## src/rtl/fifo_uart_tx_pkg.sv

```systemverilog
// Shared types and constants for the FIFO-fed UART transmitter.
package uart_tx_pkg;

  typedef enum logic [2:0] {
    IDLE,
    RD_REQ,
    RD_LATCH,
    START,
    DATA,
    PARITY,
    STOP
  } tx_state_t;

  localparam int DATA_BITS = 8;

  localparam logic START_LVL = 1'b0;
  localparam logic STOP_LVL  = 1'b1;
  localparam logic IDLE_LVL  = 1'b1;

  // A divider of 1 or 2 still needs a one-bit counter.
  function automatic int baud_cnt_width(input int div);
    return (div <= 2) ? 1 : $clog2(div);
  endfunction

endpackage

```

## src/rtl/fifo_uart_tx_if.sv

```systemverilog
// FIFO read port plus serial-side status signals of the UART transmitter.
interface fifo_uart_tx_if;

  logic       tx_en;
  logic       empty;
  logic [7:0] q;
  logic       rdreq;
  logic       txd;
  logic       busy;
  logic       byte_done;

  modport master (
    input  tx_en, empty, q,
    output rdreq, txd, busy, byte_done
  );

  modport slave (
    output tx_en, empty, q,
    input  rdreq, txd, busy, byte_done
  );

endinterface

```

## src/rtl/fifo_uart_tx_baud_tick_gen.sv

```systemverilog
// Bit-period counter: runs 0..BAUD_DIV-1, held at zero while clear is high.
module baud_tick_gen
  import uart_tx_pkg::*;
#(
  parameter int BAUD_DIV = 434
) (
  input  logic clk,
  input  logic reset,
  input  logic clear,
  output logic tick,
  output logic pre_tick
);

  localparam int W = baud_cnt_width(BAUD_DIV);
  localparam logic [W-1:0] LAST = W'(BAUD_DIV - 1);
  localparam logic [W-1:0] PRE  = W'(BAUD_DIV - 2);

  logic [W-1:0] count;

  always_ff @(posedge clk) begin
    if (reset || clear || tick) begin
      count <= '0;
    end else begin
      count <= count + W'(1);
    end
  end

  // pre_tick lets the consumer register a pulse that lands on the tick cycle.
  assign tick     = (count == LAST);
  assign pre_tick = (count == PRE);

endmodule

```

## src/rtl/fifo_uart_tx.sv

```systemverilog
// Drains a non-show-ahead FIFO and sends each byte as UART 8N1, LSB first.
// Define UART_PARITY_EN to insert an even-parity bit (8E1 framing).
module fifo_uart_tx
  import uart_tx_pkg::*;
#(
  parameter int CLK_FREQ = 50_000_000,
  parameter int BAUD     = 115200,
  parameter int BAUD_DIV = CLK_FREQ / BAUD
) (
  input logic            clk,
  input logic            reset,
  fifo_uart_tx_if.master bus
);

  tx_state_t  state;
  logic [7:0] shift;
  logic [2:0] bit_idx;
  logic       baud_clear;
  logic       tick;
  logic       pre_tick;
`ifdef UART_PARITY_EN
  logic       parity_bit;
`endif

  // The counter only runs while a bit is on the line, so every bit starts at zero.
  assign baud_clear = (state == IDLE) || (state == RD_REQ) || (state == RD_LATCH);

  baud_tick_gen #(
    .BAUD_DIV(BAUD_DIV)
  ) u_baud (
    .clk     (clk),
    .reset   (reset),
    .clear   (baud_clear),
    .tick    (tick),
    .pre_tick(pre_tick)
  );

  always_ff @(posedge clk) begin
    if (reset) begin
      state         <= IDLE;
      shift         <= '0;
      bit_idx       <= '0;
      bus.rdreq     <= 1'b0;
      bus.txd       <= IDLE_LVL;
      bus.busy      <= 1'b0;
      bus.byte_done <= 1'b0;
`ifdef UART_PARITY_EN
      parity_bit    <= 1'b0;
`endif
    end else begin
      bus.rdreq     <= 1'b0;
      bus.byte_done <= 1'b0;
      case (state)
        IDLE: begin
          bus.txd  <= IDLE_LVL;
          bus.busy <= 1'b0;
          if (bus.tx_en && !bus.empty) begin
            state     <= RD_REQ;
            bus.rdreq <= 1'b1;
            bus.busy  <= 1'b1;
          end
        end
        RD_REQ: begin
          state <= RD_LATCH;
        end
        RD_LATCH: begin
          shift   <= bus.q;
          bit_idx <= '0;
`ifdef UART_PARITY_EN
          parity_bit <= ^bus.q;
`endif
          state   <= START;
          bus.txd <= START_LVL;
        end
        START: begin
          if (tick) begin
            state   <= DATA;
            bus.txd <= shift[0];
          end
        end
        DATA: begin
          if (tick) begin
            if (bit_idx == 3'(DATA_BITS - 1)) begin
`ifdef UART_PARITY_EN
              state   <= PARITY;
              bus.txd <= parity_bit;
`else
              state   <= STOP;
              bus.txd <= STOP_LVL;
`endif
            end else begin
              bit_idx <= bit_idx + 3'd1;
              shift   <= shift >> 1;
              bus.txd <= shift[1];
            end
          end
        end
`ifdef UART_PARITY_EN
        PARITY: begin
          if (tick) begin
            state   <= STOP;
            bus.txd <= STOP_LVL;
          end
        end
`endif
        STOP: begin
          if (pre_tick) begin
            bus.byte_done <= 1'b1;
          end
          if (tick) begin
            state    <= IDLE;
            bus.busy <= 1'b0;
          end
        end
        default: begin
          state   <= IDLE;
          bus.txd <= IDLE_LVL;
        end
      endcase
    end
  end

endmodule

```

## src/flat_wrapper.sv

```systemverilog
// flat-port wrapper written by rule: the top's interface ports become plain ports
module fifo_uart_tx_flat import uart_tx_pkg::*;
#(
  parameter int CLK_FREQ = 50_000_000,
  parameter int BAUD     = 115200,
  parameter int BAUD_DIV = CLK_FREQ / BAUD
)
  (clk, reset, bus_tx_en, bus_empty, bus_q, bus_rdreq, bus_txd, bus_busy, bus_byte_done);
  fifo_uart_tx_if bus_i ();
  input logic clk;
  input logic reset;
  input wire logic [$bits(bus_i.tx_en)-1:0] bus_tx_en;
  input wire logic [$bits(bus_i.empty)-1:0] bus_empty;
  input wire logic [$bits(bus_i.q)-1:0] bus_q;
  output wire logic [$bits(bus_i.rdreq)-1:0] bus_rdreq;
  output wire logic [$bits(bus_i.txd)-1:0] bus_txd;
  output wire logic [$bits(bus_i.busy)-1:0] bus_busy;
  output wire logic [$bits(bus_i.byte_done)-1:0] bus_byte_done;
  assign bus_i.tx_en = bus_tx_en;
  assign bus_i.empty = bus_empty;
  assign bus_i.q = bus_q;
  assign bus_rdreq = bus_i.rdreq;
  assign bus_txd = bus_i.txd;
  assign bus_busy = bus_i.busy;
  assign bus_byte_done = bus_i.byte_done;
  fifo_uart_tx #(.CLK_FREQ(CLK_FREQ), .BAUD(BAUD), .BAUD_DIV(BAUD_DIV)) u_core (.clk(clk), .reset(reset), .bus(bus_i));
endmodule
```

## config.mk

```make
export PLATFORM = asap7
export DESIGN_NAME = fifo_uart_tx_flat
export DESIGN_NICKNAME = d
export VERILOG_FILES = /design/src/rtl/fifo_uart_tx_pkg.sv /design/src/rtl/fifo_uart_tx_if.sv /design/src/rtl/fifo_uart_tx_baud_tick_gen.sv /design/src/rtl/fifo_uart_tx.sv /design/src/flat_wrapper.sv
export SDC_FILE = /design/constraint.sdc
export NUM_CORES = 1
export LEC_CHECK = 0
export BUFFER_PORTS_ARGS = -buffer_cell BUFx2_ASAP7_75t_R
export CAP_MARGIN = 15
export CORE_ASPECT_RATIO = 1.1
export CORE_MARGIN = 0.5
export CORE_UTILIZATION = 55
export CORNER = BC
export CTS_BUF_LIST = BUFx8_ASAP7_75t_R BUFx16f_ASAP7_75t_R
export CTS_CLUSTER_DIAMETER = 30
export DETAILED_ROUTE_END_ITERATION = 8
export PLACE_DENSITY = 0.76
export SLEW_MARGIN = 10
export SYNTH_ARGS = -nofsm -noshare
export SYNTH_HDL_FRONTEND = slang
export SYNTH_SLANG_ARGS = --single-unit
```

## constraint.sdc

```tcl
# times in ps, capacitances in fF
create_clock -name clk -period 220 [get_ports clk]
set_clock_uncertainty 15 [all_clocks]
set_input_delay 44 -clock clk [delete_from_list [all_inputs] [get_ports clk]]
set_output_delay 44 -clock clk [all_outputs]
set_load 1 [all_outputs]
```

* Word level (Yosys, flattened, before mapping)
Cells that the tools add are included.
** Storage, ports and cells
- Flip-flop bits (word level) :: 27
- Bits of input ports :: 12
- Output and inout port bits :: 4
- Word-level logic and storage cells :: 63
** Operators by class
- Add/subtract/negate cells :: 2
- Equal/unequal tests :: 14
- Mux-type cells :: 20
- Bitwise logic cells :: 3
- Reductions and logical operators :: 16
** Operators by type and width (count)
- $mux 3 :: 7
- $eq 9x9->1 const B :: 2
- $pmux 3 s6 :: 1
- $mux 8 :: 2
- $pmux 8 s2 :: 1
- $ne 2x2->1 const B :: 5
- $add 9x1->9 const B :: 1
- $eq 3x3->1 const B :: 3
- $eq 3x2->1 const B :: 2
- $mux 1 :: 6
- $pmux 3 s2 :: 1
- $reduce_and 3->1 :: 2
- $reduce_or 2->1 :: 3
- $reduce_and 5->1 :: 1
- $logic_or 1x1->1 :: 4
- $pmux 1 s4 :: 1
- $reduce_bool 2->1 :: 2
- $add 3x1->3 const B :: 1
- $eq 3x1->1 const B :: 1
- $logic_not 3->1 :: 1
- $not 1->1 :: 3
- $ne 2x1->1 const B :: 1
- $pmux 1 s2 :: 1
- $reduce_and 2->1 :: 1
- other kinds (2) :: 2

* Depth between registers and ports, before layout
Gate-level depths: netlist of run 1.
- Word-level depth :: 5
- Depth in mapped cells :: 7
- Depth with buffers taken out :: 5

* Cells and area by module
Synthesis of run 1 repeated with hierarchy kept, for this count alone.
** Second synthesis, totals
- Cells, all modules :: 164
- Area total of the unflattened synthesis :: 21.914 um2
** By module, submodules not included
- fifo_uart_tx :: instances 1, cells an instance 118, area an instance 15.892 um2, seq. area each 5.249 um2
- baud_tick_gen :: instances 1, cells an instance 46, area an instance 6.022 um2, seq. area each 2.624 um2

* Least setup slack after synthesis of run 1
OpenSTA, ideal clock, no wires.
- Path kind :: reg-to-reg
- Start point :: register u_core.state[0]
- End point :: register u_core.bit_idx[2]
- Setup time :: 13.2 ps
- Arrival :: 166.0 ps
- Data required time :: 191.8 ps
- Slack :: 25.8 ps
- Stages on the path, launching flop included :: 7
- Path buffers :: 2
- Period minus slack after synthesis :: 194.2 ps
- Path through :: DFFHQNx1 -> BUFx4f -> AND3x2 -> AOI21x1 -> BUFx4f -> OR4x1 -> AOI211x1
** On the way
- Cells in the longest elaborated chain, start to end :: 3
- Elaborated cells between the ends (all ways) :: 7
- Classes of those cells :: eq/ne (4); mux (1); reduce/logical (2)
** RTL lines
- start: declaration :: RTL line fifo_uart_tx.sv:15 : tx_state_t state;
- start signal: assignment :: RTL line fifo_uart_tx.sv:40 : state <= IDLE;
- start signal: assignment :: RTL line fifo_uart_tx.sv:58 : state <= RD_REQ;
- start signal: assignment :: RTL line fifo_uart_tx.sv:64 : state <= RD_LATCH;
- $eq 3x3->1 or $eq 3x2->1 (tied branches) :: RTL line fifo_uart_tx.sv:53 : case (state)
- $ne 2x2->1 (no source line) or $reduce_bool 2->1 (tied branches)
- $reduce_and 3->1 (no source line)
- end signal: assignment :: RTL line fifo_uart_tx.sv:92 : bit_idx <= bit_idx + 3'd1;
- end: declaration :: RTL line fifo_uart_tx.sv:17 : logic [2:0] bit_idx;
Parallel ways exist; a longest one is shown, timed or not.
A chain may end at the register's enable or synchronous reset.

* Final worst setup path of run 1
- Start point :: register u_core.u_baud.count[1]
- End point :: register u_core.bit_idx[2]
** On the way
- Cells in the longest elaborated chain, start to end :: 3
** RTL lines
- start: declaration :: RTL line fifo_uart_tx_baud_tick_gen.sv:18 : logic [W-1:0] count;
- start signal: assignment :: RTL line fifo_uart_tx_baud_tick_gen.sv:24 : count <= count + W'(1);
- $eq 9x9->1 :: RTL line fifo_uart_tx_baud_tick_gen.sv:29 : assign tick = (count == LAST);
- $ne 2x2->1 (no source line)
- $reduce_and 3->1 (no source line)
Every way passes these cells.

==> results of run 1 <==
-- critical path, delay by kind of cell (launching register included) --
| kind | cells | cell delay [ps] |
|---|---|---|
| buf+inv | 2 | 32 |
| compound gates | 2 | 39 |
| simple gates | 2 | 55 |
| flops | 1 | 49 |
-- flip-flops by register name (all words and copies together), names as in the netlist --
name	cells
u_core.bit_idx	3
u_core.u_baud.count	9
u_core.bus.byte_done	1
u_core.bus.txd	1
u_core.bus.busy	1
u_core.bus.rdreq	1
u_core.state	3
u_core.shift	8
-- kinds of logic after synthesis --
group	count (synthesis)	synth area share, %
compound gates	39	22.3
buf+inv	38	10.6
flops	27	35.3
simple gates	69	29.6
xor+xnor	3	2.23
-- cell type report --
| cell class | instances | area (µm²) |
|---|---|---|
| timing repair buffer | 28 | 2.23 |
| tap | 48 | 1.40 |
| fill | 217 | 13.5 |
| inverter | 26 | 1.15 |
| sequential | 27 | 7.87 |
| multi-input combinational | 111 | 12.0 |
| clock buffer | 3 | 0.525 |
| clock inverter | 1 | 0.117 |
-- per-stage QoR --
step                hold WS, ps  instance area, µm²  setup WS [ps]  power [µW]  cells
global route               3.09                25.3           8.39         777    244
global placement           25.4                24.7           17.0         623    240
CTS                        2.96                25.3           17.0         757    244
finish                     3.34                25.3           15.3         755    244
floorplan                  24.0                22.3           25.8         585    176
detailed placement         25.3                24.7           14.4         628    240
-- final timing paths --
path	start	end	slack (ps)	cells past startpoint
worst max-delay path	u_core.u_baud.count[1]	u_core.bit_idx[2]	15	6
worst max register to register	u_core.u_baud.count[1]	u_core.bit_idx[2]	15	6
worst min register to register	u_core.bit_idx[2]	u_core.bit_idx[2]	26	1
worst min-delay path	bus_tx_en	u_core.bus.rdreq	3	2
-- cells in the final DEF, fill, tap and decap left out, drive strengths merged --
cell and count:
OR3 8, NAND2 15, INV 27, AO33 1, OA21 17, BUF 31
AND4 7, OR2 4, DFFHQN 27, AND5 1, AOI211 8, NOR2 4
AO21 1, AO32 2, OA211 2, OA31 1, XOR2 2, OAI21 1
AND2 7, OR4 9, AOI21 5, XNOR2 1, AND3 12, OR5 1
AOI221 1, NAND3 1
-- routing by layer --
| layer | GRT usage (%) | part of all wire (%) |
|---|---|---|
| M2 | 18.8 | 39 |
| M3 | 19.1 | 53 |
| M4 | 2.26 | 4.6 |
| M5 | 3.29 | 3.1 |
| M6 | 0 | 0 |
| M7 | 0 | 0 |
-- where the power goes --
group	internal, µW	total [µW]	switching (µW)
clock network	66.7	133	66.5
logic	173	340	167
registers	251	282	30.5
total	491	755	264
==> qor_table.md, run 1 <==
| Group | Result | This run |
|---|---|---|
| outcome | Status | complete, no violations |
| detailed routing | Number of DRC markers in iteration 0 | 34 |
| cts | Clock slew at the register clock pins of the worst setup and hold paths | 15 ps |
| finish | Total inserted antenna cells | 0 |
| logic synthesis | Number of different library cells in the post-synthesis netlist | 34 |
| worst setup path | Critical path's slowest cell | DFFHQNx1_ASAP7_75t_R |
| floorplanning | Placement row count | 24 |
| detailed routing | DRC | 0 |
| detailed routing | Length of routed wiring on M2 | 137 µm |
| cts | Post-CTS setup-driven buffer insertion count | 0 |
| logic synthesis | Most frequently used cell type in the post-synthesis netlist | DFFHQNx1_ASAP7_75t_R |
| logic synthesis | Synth area leaders | DFFHQNx1_ASAP7_75t_R 35%, OA21x2_ASAP7_75t_R 7.8%, AOI211x1_ASAP7_75t_R 6.3% |
| detailed routing | Antenna-violating nets left | 0 |
| worst setup path | Worst EP arrival | 214 ps |
| finish | Area added between synthesis and finish | 13.7% |
| logic synthesis | Synthesized Nets | 188 |
| cts | Number of buffers between clock root and the deepest sink | 2 |
| flow run | Max-cap violation count | 0 |
| logic synthesis | Ys Warns | 1 |
| timing | Slew @ Worst Pin | 54.6 ps |
| logic synthesis | Most instantiated cells after synthesis | 27 x DFFHQNx1_ASAP7_75t_R, 25 x INVx1_ASAP7_75t_R, 17 x OA21x2_ASAP7_75t_R |
| logic synthesis | Most used DFF post-synth | DFFHQNx1_ASAP7_75t_R |
| cts | H-tree lvl count | 1 |
| logic synthesis | Share of the synthesized area in the top cell type | 35.3% |
| logic synthesis | Dominant cell type by area after synthesis | DFFHQNx1_ASAP7_75t_R |
| detailed routing | M3 wirelength from detailed routing | 185 µm |
| timing | Final setup TNS | 0 ps |
| timing | Max Clock Freq | 4880 MHz |
| logic synthesis | Share of flip-flops with an asynchronous set or reset | 0% |
| global routing | Total routing resource utilization after global routing | 8.99% |
| timing | Crit path time final | 205 ps |
| floorplanning | Width of the die | 7.07 µm |
| detailed routing | Total routed wirelength | 351 µm |
| detailed routing | Total via count in the routed design | 1,518 |
| cts | CTS resizes | 0 |
| timing | Hold Violations, Final | 0 |
| power and ir drop | Power Density | 29,800 mW/mm² |
| global routing | First-pass GRT wire length | 620 µm |
| global routing | Pin count of the biggest net entering global routing | 18 |
| worst setup path | Largest stage delay on the critical path | 49 ps |
| worst hold path | Path category of the worst min-delay check | in -> reg |
| floorplanning | CORE AREA | 38.8 µm² |
| global routing | Vias in the first global route | 1,512 |
| worst setup path | Worst path most repeated cell | OR4x1_ASAP7_75t_R |
| place | RePlAce Congestion | 0.486 |
| logic synthesis | Synthesized instance count | 176 |
| floorplanning | Total die area | 54.2 µm² |
| worst setup path | Crit path kind | reg -> reg |
| floorplanning | Starting density of the core | 57.4% |
| cts | Clock latency on the worst-skew pair | 37 ps |
| detailed routing | Detailed-router iteration count before antenna repair | 3 |
| detailed routing | Vias per cell | 6.22 |
| timing | Number of max-slew violations in the final report | 0 |
| finish | Final core utilization | 65.2% |
| cts | Cell at the root of the clock tree | BUFx8_ASAP7_75t_R |
| worst setup path | CP startpoint kind | register |
| timing | Setup repair after global routing missed its margin | false |
| power and ir drop | Highest ir drop seen on vdd | 0.00680 V |
| logic synthesis | Average instance area after synthesis | 0.127 µm² |
| place | Half-perimeter wire length of the detailed placement result | 275 µm |
| detailed routing | Detailed-route wire length per cell | 1.44 µm |
| logic synthesis | Count of state elements after synthesis | 27 |
| timing | Final worst path period share | 93.1% |
| cts | Clock tree from TritonCTS | built |
| cts | Number of hold-repair buffers added at the cts stage | 0 |
| worst setup path | Critical-path cell list | INVx1, OR4x1, OA31x2, BUFx3, OR4x1, AOI211x1 |
| detailed routing | M4 wire length | 16 µm |
| timing | Relative slew slack | 82.9% |
| worst setup path | Crit. End Element | register |
| finish | Fraction of final layout cells with drive strength greater than 1 | 35.7% |
| global routing | Overflow left after global routing | 0 |
| timing | Finish-stage setup viols | 0 |
| logic synthesis | Part of the Yosys area used for sequential elements | 35.3% |
| floorplanning | Height of the die | 7.68 µm |
| power and ir drop | Static leakage | 0.0153 µW |
| cts | Clock sink count | 27 |
| floorplanning | Ports placed on the boundary | 16 |
| place | Number of port buffers | 15 |
| cts | TritonCTS buffer count | 3 |
| logic synthesis | Cell area after synthesis | 22.3 µm² |
| worst setup path | Required time at the endpoint of the critical path | 229 ps |
| worst setup path | Critical path fanouts, max | 10 |
| finish | Nets | 209 |
No activity file was read; power rests on OpenSTA's default activity.
==> run 2: changes to the inputs <==
--- a/config.mk
+++ b/config.mk
@@ -5,6 +5,7 @@
 export SDC_FILE = /design/constraint.sdc
 export NUM_CORES = 1
 export LEC_CHECK = 0
+export ABC_AREA = 1
 export BUFFER_PORTS_ARGS = -buffer_cell BUFx2_ASAP7_75t_R
 export CAP_MARGIN = 15
 export CORE_ASPECT_RATIO = 1.1
@@ -15,6 +16,7 @@
 export CTS_CLUSTER_DIAMETER = 30
 export DETAILED_ROUTE_END_ITERATION = 8
 export PLACE_DENSITY = 0.76
+export SETUP_SLACK_MARGIN = 20.0
 export SLEW_MARGIN = 10
 export SYNTH_ARGS = -nofsm -noshare
 export SYNTH_HDL_FRONTEND = slang
==> qor_table.md, run 2 <==
| Group | Result | This run | Change |
|---|---|---|---|
| floorplanning | Ports placed on the boundary | 16 | unchanged |
| worst hold path | Path category of the worst min-delay check | in -> reg |  |
| logic synthesis | Synthesized instance count | 209 | +19% |
| worst setup path | Worst path bufs/invs | 4 | +2 |
| worst setup path | Critical path origin | u_core.state[1] |  |
| power and ir drop | Static leakage | 0.0184 µW | +21% |
| timing | Crit path time final | 194 ps | -11.2 ps |
| logic synthesis | Ys Warns | 1 | unchanged |
| logic synthesis | Number of different library cells in the post-synthesis netlist | 26 | -24% |
| worst setup path | Worst reg2reg path startpoint | u_core.state[1] |  |
| global routing | First-pass GRT wire length | 669 µm | +7.9% |
| global routing | Total routing resource utilization after global routing | 8.44% | -0.55 points |
| floorplanning | Total die area | 61.8 µm² | +14% |
| timing | Final setup TNS | 0 ps | unchanged |
| logic synthesis | Share of the synthesized area in the top cell type | 30.4% | -4.9 points |
| power and ir drop | Highest ir drop seen on vdd | 0.00510 V | -25% |
| cts | Number of hold-repair buffers added at the cts stage | 0 | unchanged |
| worst setup path | Number of cells on the critical path | 8 | +2 |
| detailed routing | DRC | 0 | unchanged |
| detailed routing | Detailed-router iteration count before antenna repair | 2 | -1 |
| worst setup path | Crit path kind | reg -> reg |  |
| detailed routing | Vias per cell | 5.93 | -4.7% |
| place | Worst setup slack after placement | 17.4 ps | +2.97 ps |
| timing | Finish-stage setup viols | 0 | unchanged |
| detailed routing | Antenna-violating nets left | 0 | unchanged |
| worst setup path | Worst EP arrival | 207 ps | -6 ps |
| logic synthesis | Most instantiated cells after synthesis | 36 x INVx1_ASAP7_75t_R, 31 x OAI21x1_ASAP7_75t_R, 27 x DFFHQNx1_ASAP7_75t_R |  |
| timing | Final worst path period share | 88.0% | -5.1 points |
| place | RePlAce Congestion | 0.498 | +2.5% |
| cts | Clock tree from TritonCTS | built |  |
| floorplanning | Placement row count | 26 | +8.3% |
| logic synthesis | Most used DFF post-synth | DFFHQNx1_ASAP7_75t_R |  |
| worst setup path | Crit. End Element | register |  |
| logic synthesis | Cell area after synthesis | 25.9 µm² | +16% |
| worst setup path | Critical path fanouts, max | 4 | -6 |
| finish | Largest registers | u_core.u_baud.count x9, u_core.shift x8 |  |
| worst setup path | Family of cells with the greatest summed delay on the critical path | buffers and inverters |  |
| logic synthesis | Part of the Yosys area used for sequential elements | 30.4% | -4.9 points |
| worst setup path | R2R cell count | 8 | +2 |
| logic synthesis | Average instance area after synthesis | 0.124 µm² | -2.2% |
| flow run | Max-cap violation count | 0 | unchanged |
| detailed routing | Total via count in the routed design | 1,690 | +11% |
| cts | Cell at the root of the clock tree | BUFx8_ASAP7_75t_R |  |
| logic synthesis | Share of flip-flops with an asynchronous set or reset | 0% | unchanged |
| cts | H-tree lvl count | 1 | unchanged |
| floorplanning | CORE AREA | 45.5 µm² | +17% |
| finish | Total inserted antenna cells | 0 | unchanged |
| logic synthesis | Most frequently used cell type in the post-synthesis netlist | INVx1_ASAP7_75t_R |  |
| timing | Relative slew slack | 84.9% | +1.9 points |
| finish | Most frequent standard cell in the layout excluding fill and tap cells | INVx1_ASAP7_75t_R |  |
| worst setup path | Worst r2r dst | u_core.bus.busy |  |
| cts | Clock slew at the register clock pins of the worst setup and hold paths | 14 ps | about the same |
| timing | Setup repair after global routing missed its margin | false |  |
| timing | Hold Violations, Final | 0 | unchanged |
| detailed routing | Detailed-route wire length per cell | 1.34 µm | -6.6% |
| place | Number of port buffers | 15 | unchanged |
| finish | Fraction of final layout cells with drive strength greater than 1 | 24.0% | -12 points |
| timing | Max Clock Freq | 5170 MHz | +5.8% |
| worst setup path | Critical-path cell list | BUFx6f, INVx1, NOR2x1, INVx1, NOR2x1, INVx1, AND3x1, OA21x2 |  |
| worst setup path | R2R setup slack | 26 ps | +11 ps |
| worst setup path | Critical path's slowest cell | DFFHQNx2_ASAP7_75t_R |  |
| worst setup path | Required time at the endpoint of the critical path | 234 ps | +5 ps |
| detailed routing | Number of DRC markers in iteration 0 | 11 | -68% |
| outcome | Status | complete, no violations |  |
| worst setup path | Worst path most repeated cell | INVx1_ASAP7_75t_R |  |
| cts | Clock latency on the worst-skew pair | 36 ps | about the same |
| worst setup path | CP startpoint kind | register |  |
| power and ir drop | Power Density | 23,700 mW/mm² | -20% |
| logic synthesis | Synth area leaders | DFFHQNx1_ASAP7_75t_R 30%, OAI21x1_ASAP7_75t_R 14%, NAND3x1_ASAP7_75t_R 9.9% |  |
| cts | Number of buffers between clock root and the deepest sink | 2 | unchanged |
| global routing | Vias in the first global route | 1,625 | +7.5% |
| finish | Filler Cells Inserted | 273 | +26% |
| finish | Largest register FFs | 9 | unchanged |
| worst setup path | Largest stage delay on the critical path | 49 ps | about the same |
| worst setup path | CP endpoint | u_core.bus.busy |  |
| cts | Clock sink count | 27 | unchanged |
| timing | Final worst slack | 26.5 ps | +11.2 ps |
| floorplanning | Height of the die | 8.19 µm | +6.8% |
| logic synthesis | Dominant cell type by area after synthesis | DFFHQNx1_ASAP7_75t_R |  |
| finish | Register with the highest flop count | u_core.u_baud.count |  |
| global routing | Pin count of the biggest net entering global routing | 16 | -2 |
| finish | Commonest cells after routing, fill and taps aside | 36 x INVx1_ASAP7_75t_R, 31 x OAI21x1_ASAP7_75t_R, 25 x DFFHQNx1_ASAP7_75t_R |  |
| logic synthesis | Synthesized Nets | 221 | +18% |
| detailed routing | Total routed wirelength | 383 µm | +9.1% |
| cts | TritonCTS buffer count | 3 | unchanged |
| place | Half-perimeter wire length of the detailed placement result | 296 µm | +7.7% |
| finish | Area added between synthesis and finish | 15.2% |  |
| floorplanning | Starting density of the core | 56.9% | -0.47 points |
| timing | Slew @ Worst Pin | 48.5 ps | -6.12 ps |
| finish | Nets | 246 | +18% |
| timing | Number of max-slew violations in the final report | 0 | unchanged |
| global routing | Overflow left after global routing | 0 | unchanged |
| floorplanning | Width of the die | 7.54 µm | +6.7% |
| logic synthesis | Count of state elements after synthesis | 27 | unchanged |
## run 2: metrics by stage
stage / cell area [µm²] / util, % / std cells / power, µW / hold WS (ps)
finish: 29.8 / 65.5 / 285 / 707 / 9.45
floorplan: 25.9 / - / 209 / 532 / 20.2
global placement: 28.3 / 62.2 / 274 / 565 / 21.1
detailed placement: 28.3 / 62.2 / 274 / 566 / 21.5
global route: 29.8 / 65.5 / 285 / 726 / 9.82
CTS: 29.2 / 64.3 / 281 / 697 / 9.38
## run 2: cells by family after synthesis
group           synth area share (%)
compound gates                  26.8
simple gates                    31.6
xor+xnor                        1.24
buf+inv                         9.97
flops                           30.4
## run 2: where the power goes
| part | internal, µW | switching (µW) | total [µW] | leakage, µW |
|---|---|---|---|---|
| logic | 122 | 205 | 326 | 0.0134 |
| clock network | 63.3 | 58.9 | 122 | 0.000473 |
| registers | 234 | 24.6 | 258 | 0.00449 |
## run 2: worst min path at each step
stage	to	cells after the start	slack, ps	startpoint
floorplan	u_core.bit_idx[2]	1	20	u_core.bit_idx[2]
finish	u_core.shift[7]	3	9	bus_q[7]
global placement	u_core.bit_idx[2]	1	21	u_core.bit_idx[2]
global route	u_core.shift[7]	3	10	bus_q[7]
CTS	u_core.shift[7]	3	9	bus_q[7]
detailed placement	u_core.bit_idx[2]	1	22	u_core.bit_idx[2]
## run 2: area by class of cell
type	instances	area, µm²	share of cell area [%]
Clock buffer	3	0.525	1.76
Timing Repair Buffer	27	2.38	7.97
Sequential cell	27	7.90	26.5
Multi-Input combinational cell	136	15.6	52.3
Inverter	39	1.84	6.16
Tap cell	52	1.52	5.09
Clock inverter	1	0.0437	0.147
## run 2: routing by layer
metal,routed length (µm),part of all wire [%],GRT usage [%]
M2,155,40,19.4
M3,198,52,17.6
M4,20,5.2,1.34
M7,0,0,0
M6,0,0,0
M5,9,2.3,2.35
## run 2: what timing repair did
action	in CTS	in global routing
pin swaps	0	0
gates cloned	0	0
setup buffers	3	4
resized for setup	1	5
endpoints found under the setup margin	10	14
## run 2: worst register-to-register path, delay by kind of cell (launching register included)
kind / cells / stage delay, ps
and+or+nand+nor: 3 / 48
buffers and inverters: 4 / 60
DFF: 1 / 49
AOI/OAI and AO/OA: 1 / 16
==> run 3: changes to the inputs <==
--- a/config.mk
+++ b/config.mk
@@ -8,14 +8,13 @@
 export ABC_AREA = 1
 export BUFFER_PORTS_ARGS = -buffer_cell BUFx2_ASAP7_75t_R
 export CAP_MARGIN = 15
-export CORE_ASPECT_RATIO = 1.1
 export CORE_MARGIN = 0.5
-export CORE_UTILIZATION = 55
+export CORE_UTILIZATION = 54
 export CORNER = BC
 export CTS_BUF_LIST = BUFx8_ASAP7_75t_R BUFx16f_ASAP7_75t_R
 export CTS_CLUSTER_DIAMETER = 30
 export DETAILED_ROUTE_END_ITERATION = 8
-export PLACE_DENSITY = 0.76
+export PLACE_DENSITY = 0.78
 export SETUP_SLACK_MARGIN = 20.0
 export SLEW_MARGIN = 10
 export SYNTH_ARGS = -nofsm -noshare
==> constraint.sdc (replaced) <==
# times in ps, capacitances in fF
create_clock -name clk -period 170 [get_ports clk]
set_clock_uncertainty 15 [all_clocks]
set_input_delay 34 -clock clk [delete_from_list [all_inputs] [get_ports clk]]
set_output_delay 34 -clock clk [all_outputs]
set_load 1 [all_outputs]
==> qor_table.md, run 3 (synthesis results as in run 2) <==
| Group | Result | This run | Change |
|---|---|---|---|
| outcome | Status | finished with violations |  |
| outcome | Violated checks | setup timing |  |
| finish | Most frequent standard cell in the layout excluding fill and tap cells | BUFx3_ASAP7_75t_R |  |
| global routing | M4 track demand over resource | 2.16% | +0.82 points |
| power and ir drop | Static leakage | 0.0268 µW | +46% |
| global routing | M3 layer usage reported by global route | 21.4% | +3.8 points |
| cts | TritonCTS buffer count | 3 | unchanged |
| global routing | M2 usage | 20.9% | +1.4 points |
| global routing | Vias in the first global route | 1,878 | +16% |
| worst setup path | Family of cells with the greatest summed delay on the critical path | simple AND/OR/NAND/NOR gates |  |
| finish | Register with the highest flop count | u_core.u_baud.count |  |
| finish | Total inserted antenna cells | 0 | unchanged |
| timing | Finish-stage setup viols | 23 | +23 |
| timing | Max Clock Freq | 5500 MHz | +6.4% |
| global routing | Most used routing layer | M3 |  |
| worst hold path | Path category of the worst min-delay check | in -> reg |  |
| place | RePlAce Congestion | 0.507 | +1.7% |
| flow run | Max-cap violation count | 0 | unchanged |
| worst setup path | Critical path's slowest cell | DFFHQNx2_ASAP7_75t_R |  |
| detailed routing | Detailed-router iteration count before antenna repair | 3 | +1 |
| global routing | First-pass GRT wire length | 747 µm | +12% |
| worst setup path | Critical path origin | u_core.state[0] |  |
| worst setup path | Critical-path cell list | NAND2x1, NOR2x1, INVx1, NOR2x1, INVx1, NAND2x1, OAI21x1, AOI21x1 |  |
| timing | Hold Violations, Final | 0 | unchanged |
| global routing | Total routing resource utilization after global routing | 9.61% | +1.2 points |
| finish | Non-filler instance count after layout | 333 | +17% |
| finish | Largest register FFs | 9 | unchanged |
| finish | Largest registers | u_core.u_baud.count x9, u_core.shift x8 |  |
| place | Number of port buffers | 15 | unchanged |
| detailed routing | M3 wirelength from detailed routing | 236 µm | +19% |
| place | Worst setup slack after placement | -11.7 ps | -29.1 ps |
| timing | Final worst slack | -12.0 ps | -38.4 ps |
| floorplanning | Ports placed on the boundary | 16 | unchanged |
| place | Half-perimeter wire length of the detailed placement result | 338 µm | +14% |
| global routing | Pin count of the biggest net entering global routing | 15 | -1 |
| cts | Number of buffers between clock root and the deepest sink | 2 | unchanged |
| cts | H-tree lvl count | 1 | unchanged |
| worst setup path | Largest stage delay on the critical path | 52 ps | +2 ps |
| worst setup path | Worst path bufs/invs | 2 | -2 |
| cts | Clock latency on the worst-skew pair | 36 ps | about the same |
| floorplanning | Placement row count | 25 | -3.8% |
| floorplanning | Total die area | 62.8 µm² | +1.6% |
| finish | Area added between synthesis and finish | 36.9% |  |
| timing | Relative slew slack | 83.9% | -0.91 points |
| detailed routing | Total routed wirelength | 431 µm | +13% |
| worst setup path | CP startpoint kind | register |  |
| worst setup path | Crit path kind | reg -> reg |  |
| power and ir drop | Power Density | 29,200 mW/mm² | +23% |
| power and ir drop | Highest ir drop seen on vdd | 0.00740 V | +45% |
| finish | Commonest cells after routing, fill and taps aside | 45 x BUFx3_ASAP7_75t_R, 34 x INVx1_ASAP7_75t_R, 31 x OAI21x1_ASAP7_75t_R |  |
| detailed routing | M4 wire length | 23 µm | +15% |
| finish | Filler Cells Inserted | 241 | -12% |
| worst setup path | Worst reg2reg path startpoint | u_core.state[0] |  |
| detailed routing | Antenna-violating nets left | 0 | unchanged |
| place | Cell count after placement | 318 | +16% |
| floorplanning | CORE AREA | 46.3 µm² | +1.8% |
| finish | Fraction of final layout cells with drive strength greater than 1 | 41.0% | +17 points |
| worst hold path | Worst min-delay path startpoint | bus_empty |  |
| power and ir drop | Total chip power | 1030 µW | +46% |
| detailed routing | Total via count in the routed design | 1,922 | +14% |
| floorplanning | Width of the die | 7.92 µm | +5.1% |
| timing | Slew @ Worst Pin | 51.4 ps | +2.90 ps |
| timing | Number of max-slew violations in the final report | 0 | unchanged |
| worst setup path | Required time at the endpoint of the critical path | 188 ps | -46 ps |
| detailed routing | Detailed-route wire length per cell | 1.29 µm | -3.7% |
| cts | Clock slew at the register clock pins of the worst setup and hold paths | 15 ps | about the same |
| floorplanning | Starting density of the core | 55.9% | -0.98 points |
| timing | Setup repair after global routing missed its margin | true |  |
| cts | Clock tree from TritonCTS | built |  |
| floorplanning | Height of the die | 7.92 µm | -3.3% |
| detailed routing | Number of DRC markers in iteration 0 | 22 | +11 |
| timing | Crit path time final | 182 ps | -11.6 ps |
| finish | Nets | 296 | +20% |
| worst setup path | Critical path fanouts, max | 3 | -1 |
| cts | Cell at the root of the clock tree | BUFx8_ASAP7_75t_R |  |
| worst setup path | Crit. End Element | register |  |
| timing | Final setup TNS | -140 ps | -140 ps |
| detailed routing | Vias per cell | 5.77 | -2.7% |
| detailed routing | DRC | 0 | unchanged |
| timing | Final worst path period share | 107% | +19 points |
| worst setup path | Worst EP arrival | 200 ps | -8 ps |
| global routing | Overflow left after global routing | 0 | unchanged |
| detailed routing | Length of routed wiring on M2 | 165 µm | +6.5% |
| cts | Clock sink count | 27 | unchanged |
-- run 3: changes by cell type in the layout (fill, tap and decap cells not counted), moves of 2 or more --
cell	change
BUFx3_ASAP7_75t_R	+37
BUFx6f_ASAP7_75t_R	+12
INVx1_ASAP7_75t_R	-2
INVx2_ASAP7_75t_R	+2
NOR2x1_ASAP7_75t_R	-5
NOR2x2_ASAP7_75t_R	+5
-- run 3: worst register-to-register path, stage by stage (launching register included) --
cell	delay, ps
DFFHQNx2_ASAP7_75t_R	52
NAND2x1_ASAP7_75t_R	22
NOR2x1_ASAP7_75t_R	14
INVx1_ASAP7_75t_R	12
NOR2x1_ASAP7_75t_R	12
INVx1_ASAP7_75t_R	12
NAND2x1_ASAP7_75t_R	15
OAI21x1_ASAP7_75t_R	15
AOI21x1_ASAP7_75t_R	10
-- run 3: final timing paths --
check / slack [ps] / depth (start not counted) / to
setup reg to reg: -12 / 8 / u_core.state[1]
hold / removal: 7 / 3 / u_core.bus.rdreq
setup / recovery: -12 / 8 / u_core.state[1]
hold reg to reg: 21 / 1 / u_core.bit_idx[2]
-- run 3: metrics by stage --
stage | cell area, µm² | util (%) | hold WS [ps]
after floorplan | 26.3 | - | 20.2
after global placement | 33.3 | 71.9 | 21.1
after global routing | 35.4 | 76.5 | 6.53
final | 35.4 | 76.5 | 6.76
after CTS | 34.2 | 73.8 | 5.16
after detailed placement | 33.3 | 71.9 | 21.4
-- run 3: repair_timing --
action,4_1_cts,5_1_grt
setup buffers,2,8
hold endpoints to repair,1,0
resized for setup,4,10
hold buffers,1,0
pin swaps,5,12
setup endpoints to repair,26,27
-- run 3: where the power goes --
group | internal, µW | switching, µW
Clock | 82.0 | 77.1
Combinational | 242 | 303
Sequential | 302 | 27.6
Total | 627 | 408
-- run 3: layout make-up --
type / count / area (µm²) / share of cell area, %
Clock buffer: 3 / 0.525 / 1.48
Clock inverter: 1 / 0.0437 / 0.123
Inverter: 39 / 1.90 / 5.35
Multi-Input combinational cell: 136 / 16.2 / 45.6
Sequential cell: 27 / 7.92 / 22.3
Tap cell: 50 / 1.46 / 4.12
Timing Repair Buffer: 77 / 7.44 / 21.0
-- run 3: layer usage --
metal / vias up / share of wire (%)
M7: - / 0
M5: 0 / 1.4
M6: 0 / 0
M4: 15 / 5.3
M2: 1024 / 38
M3: 67 / 55
M1: 816 / -
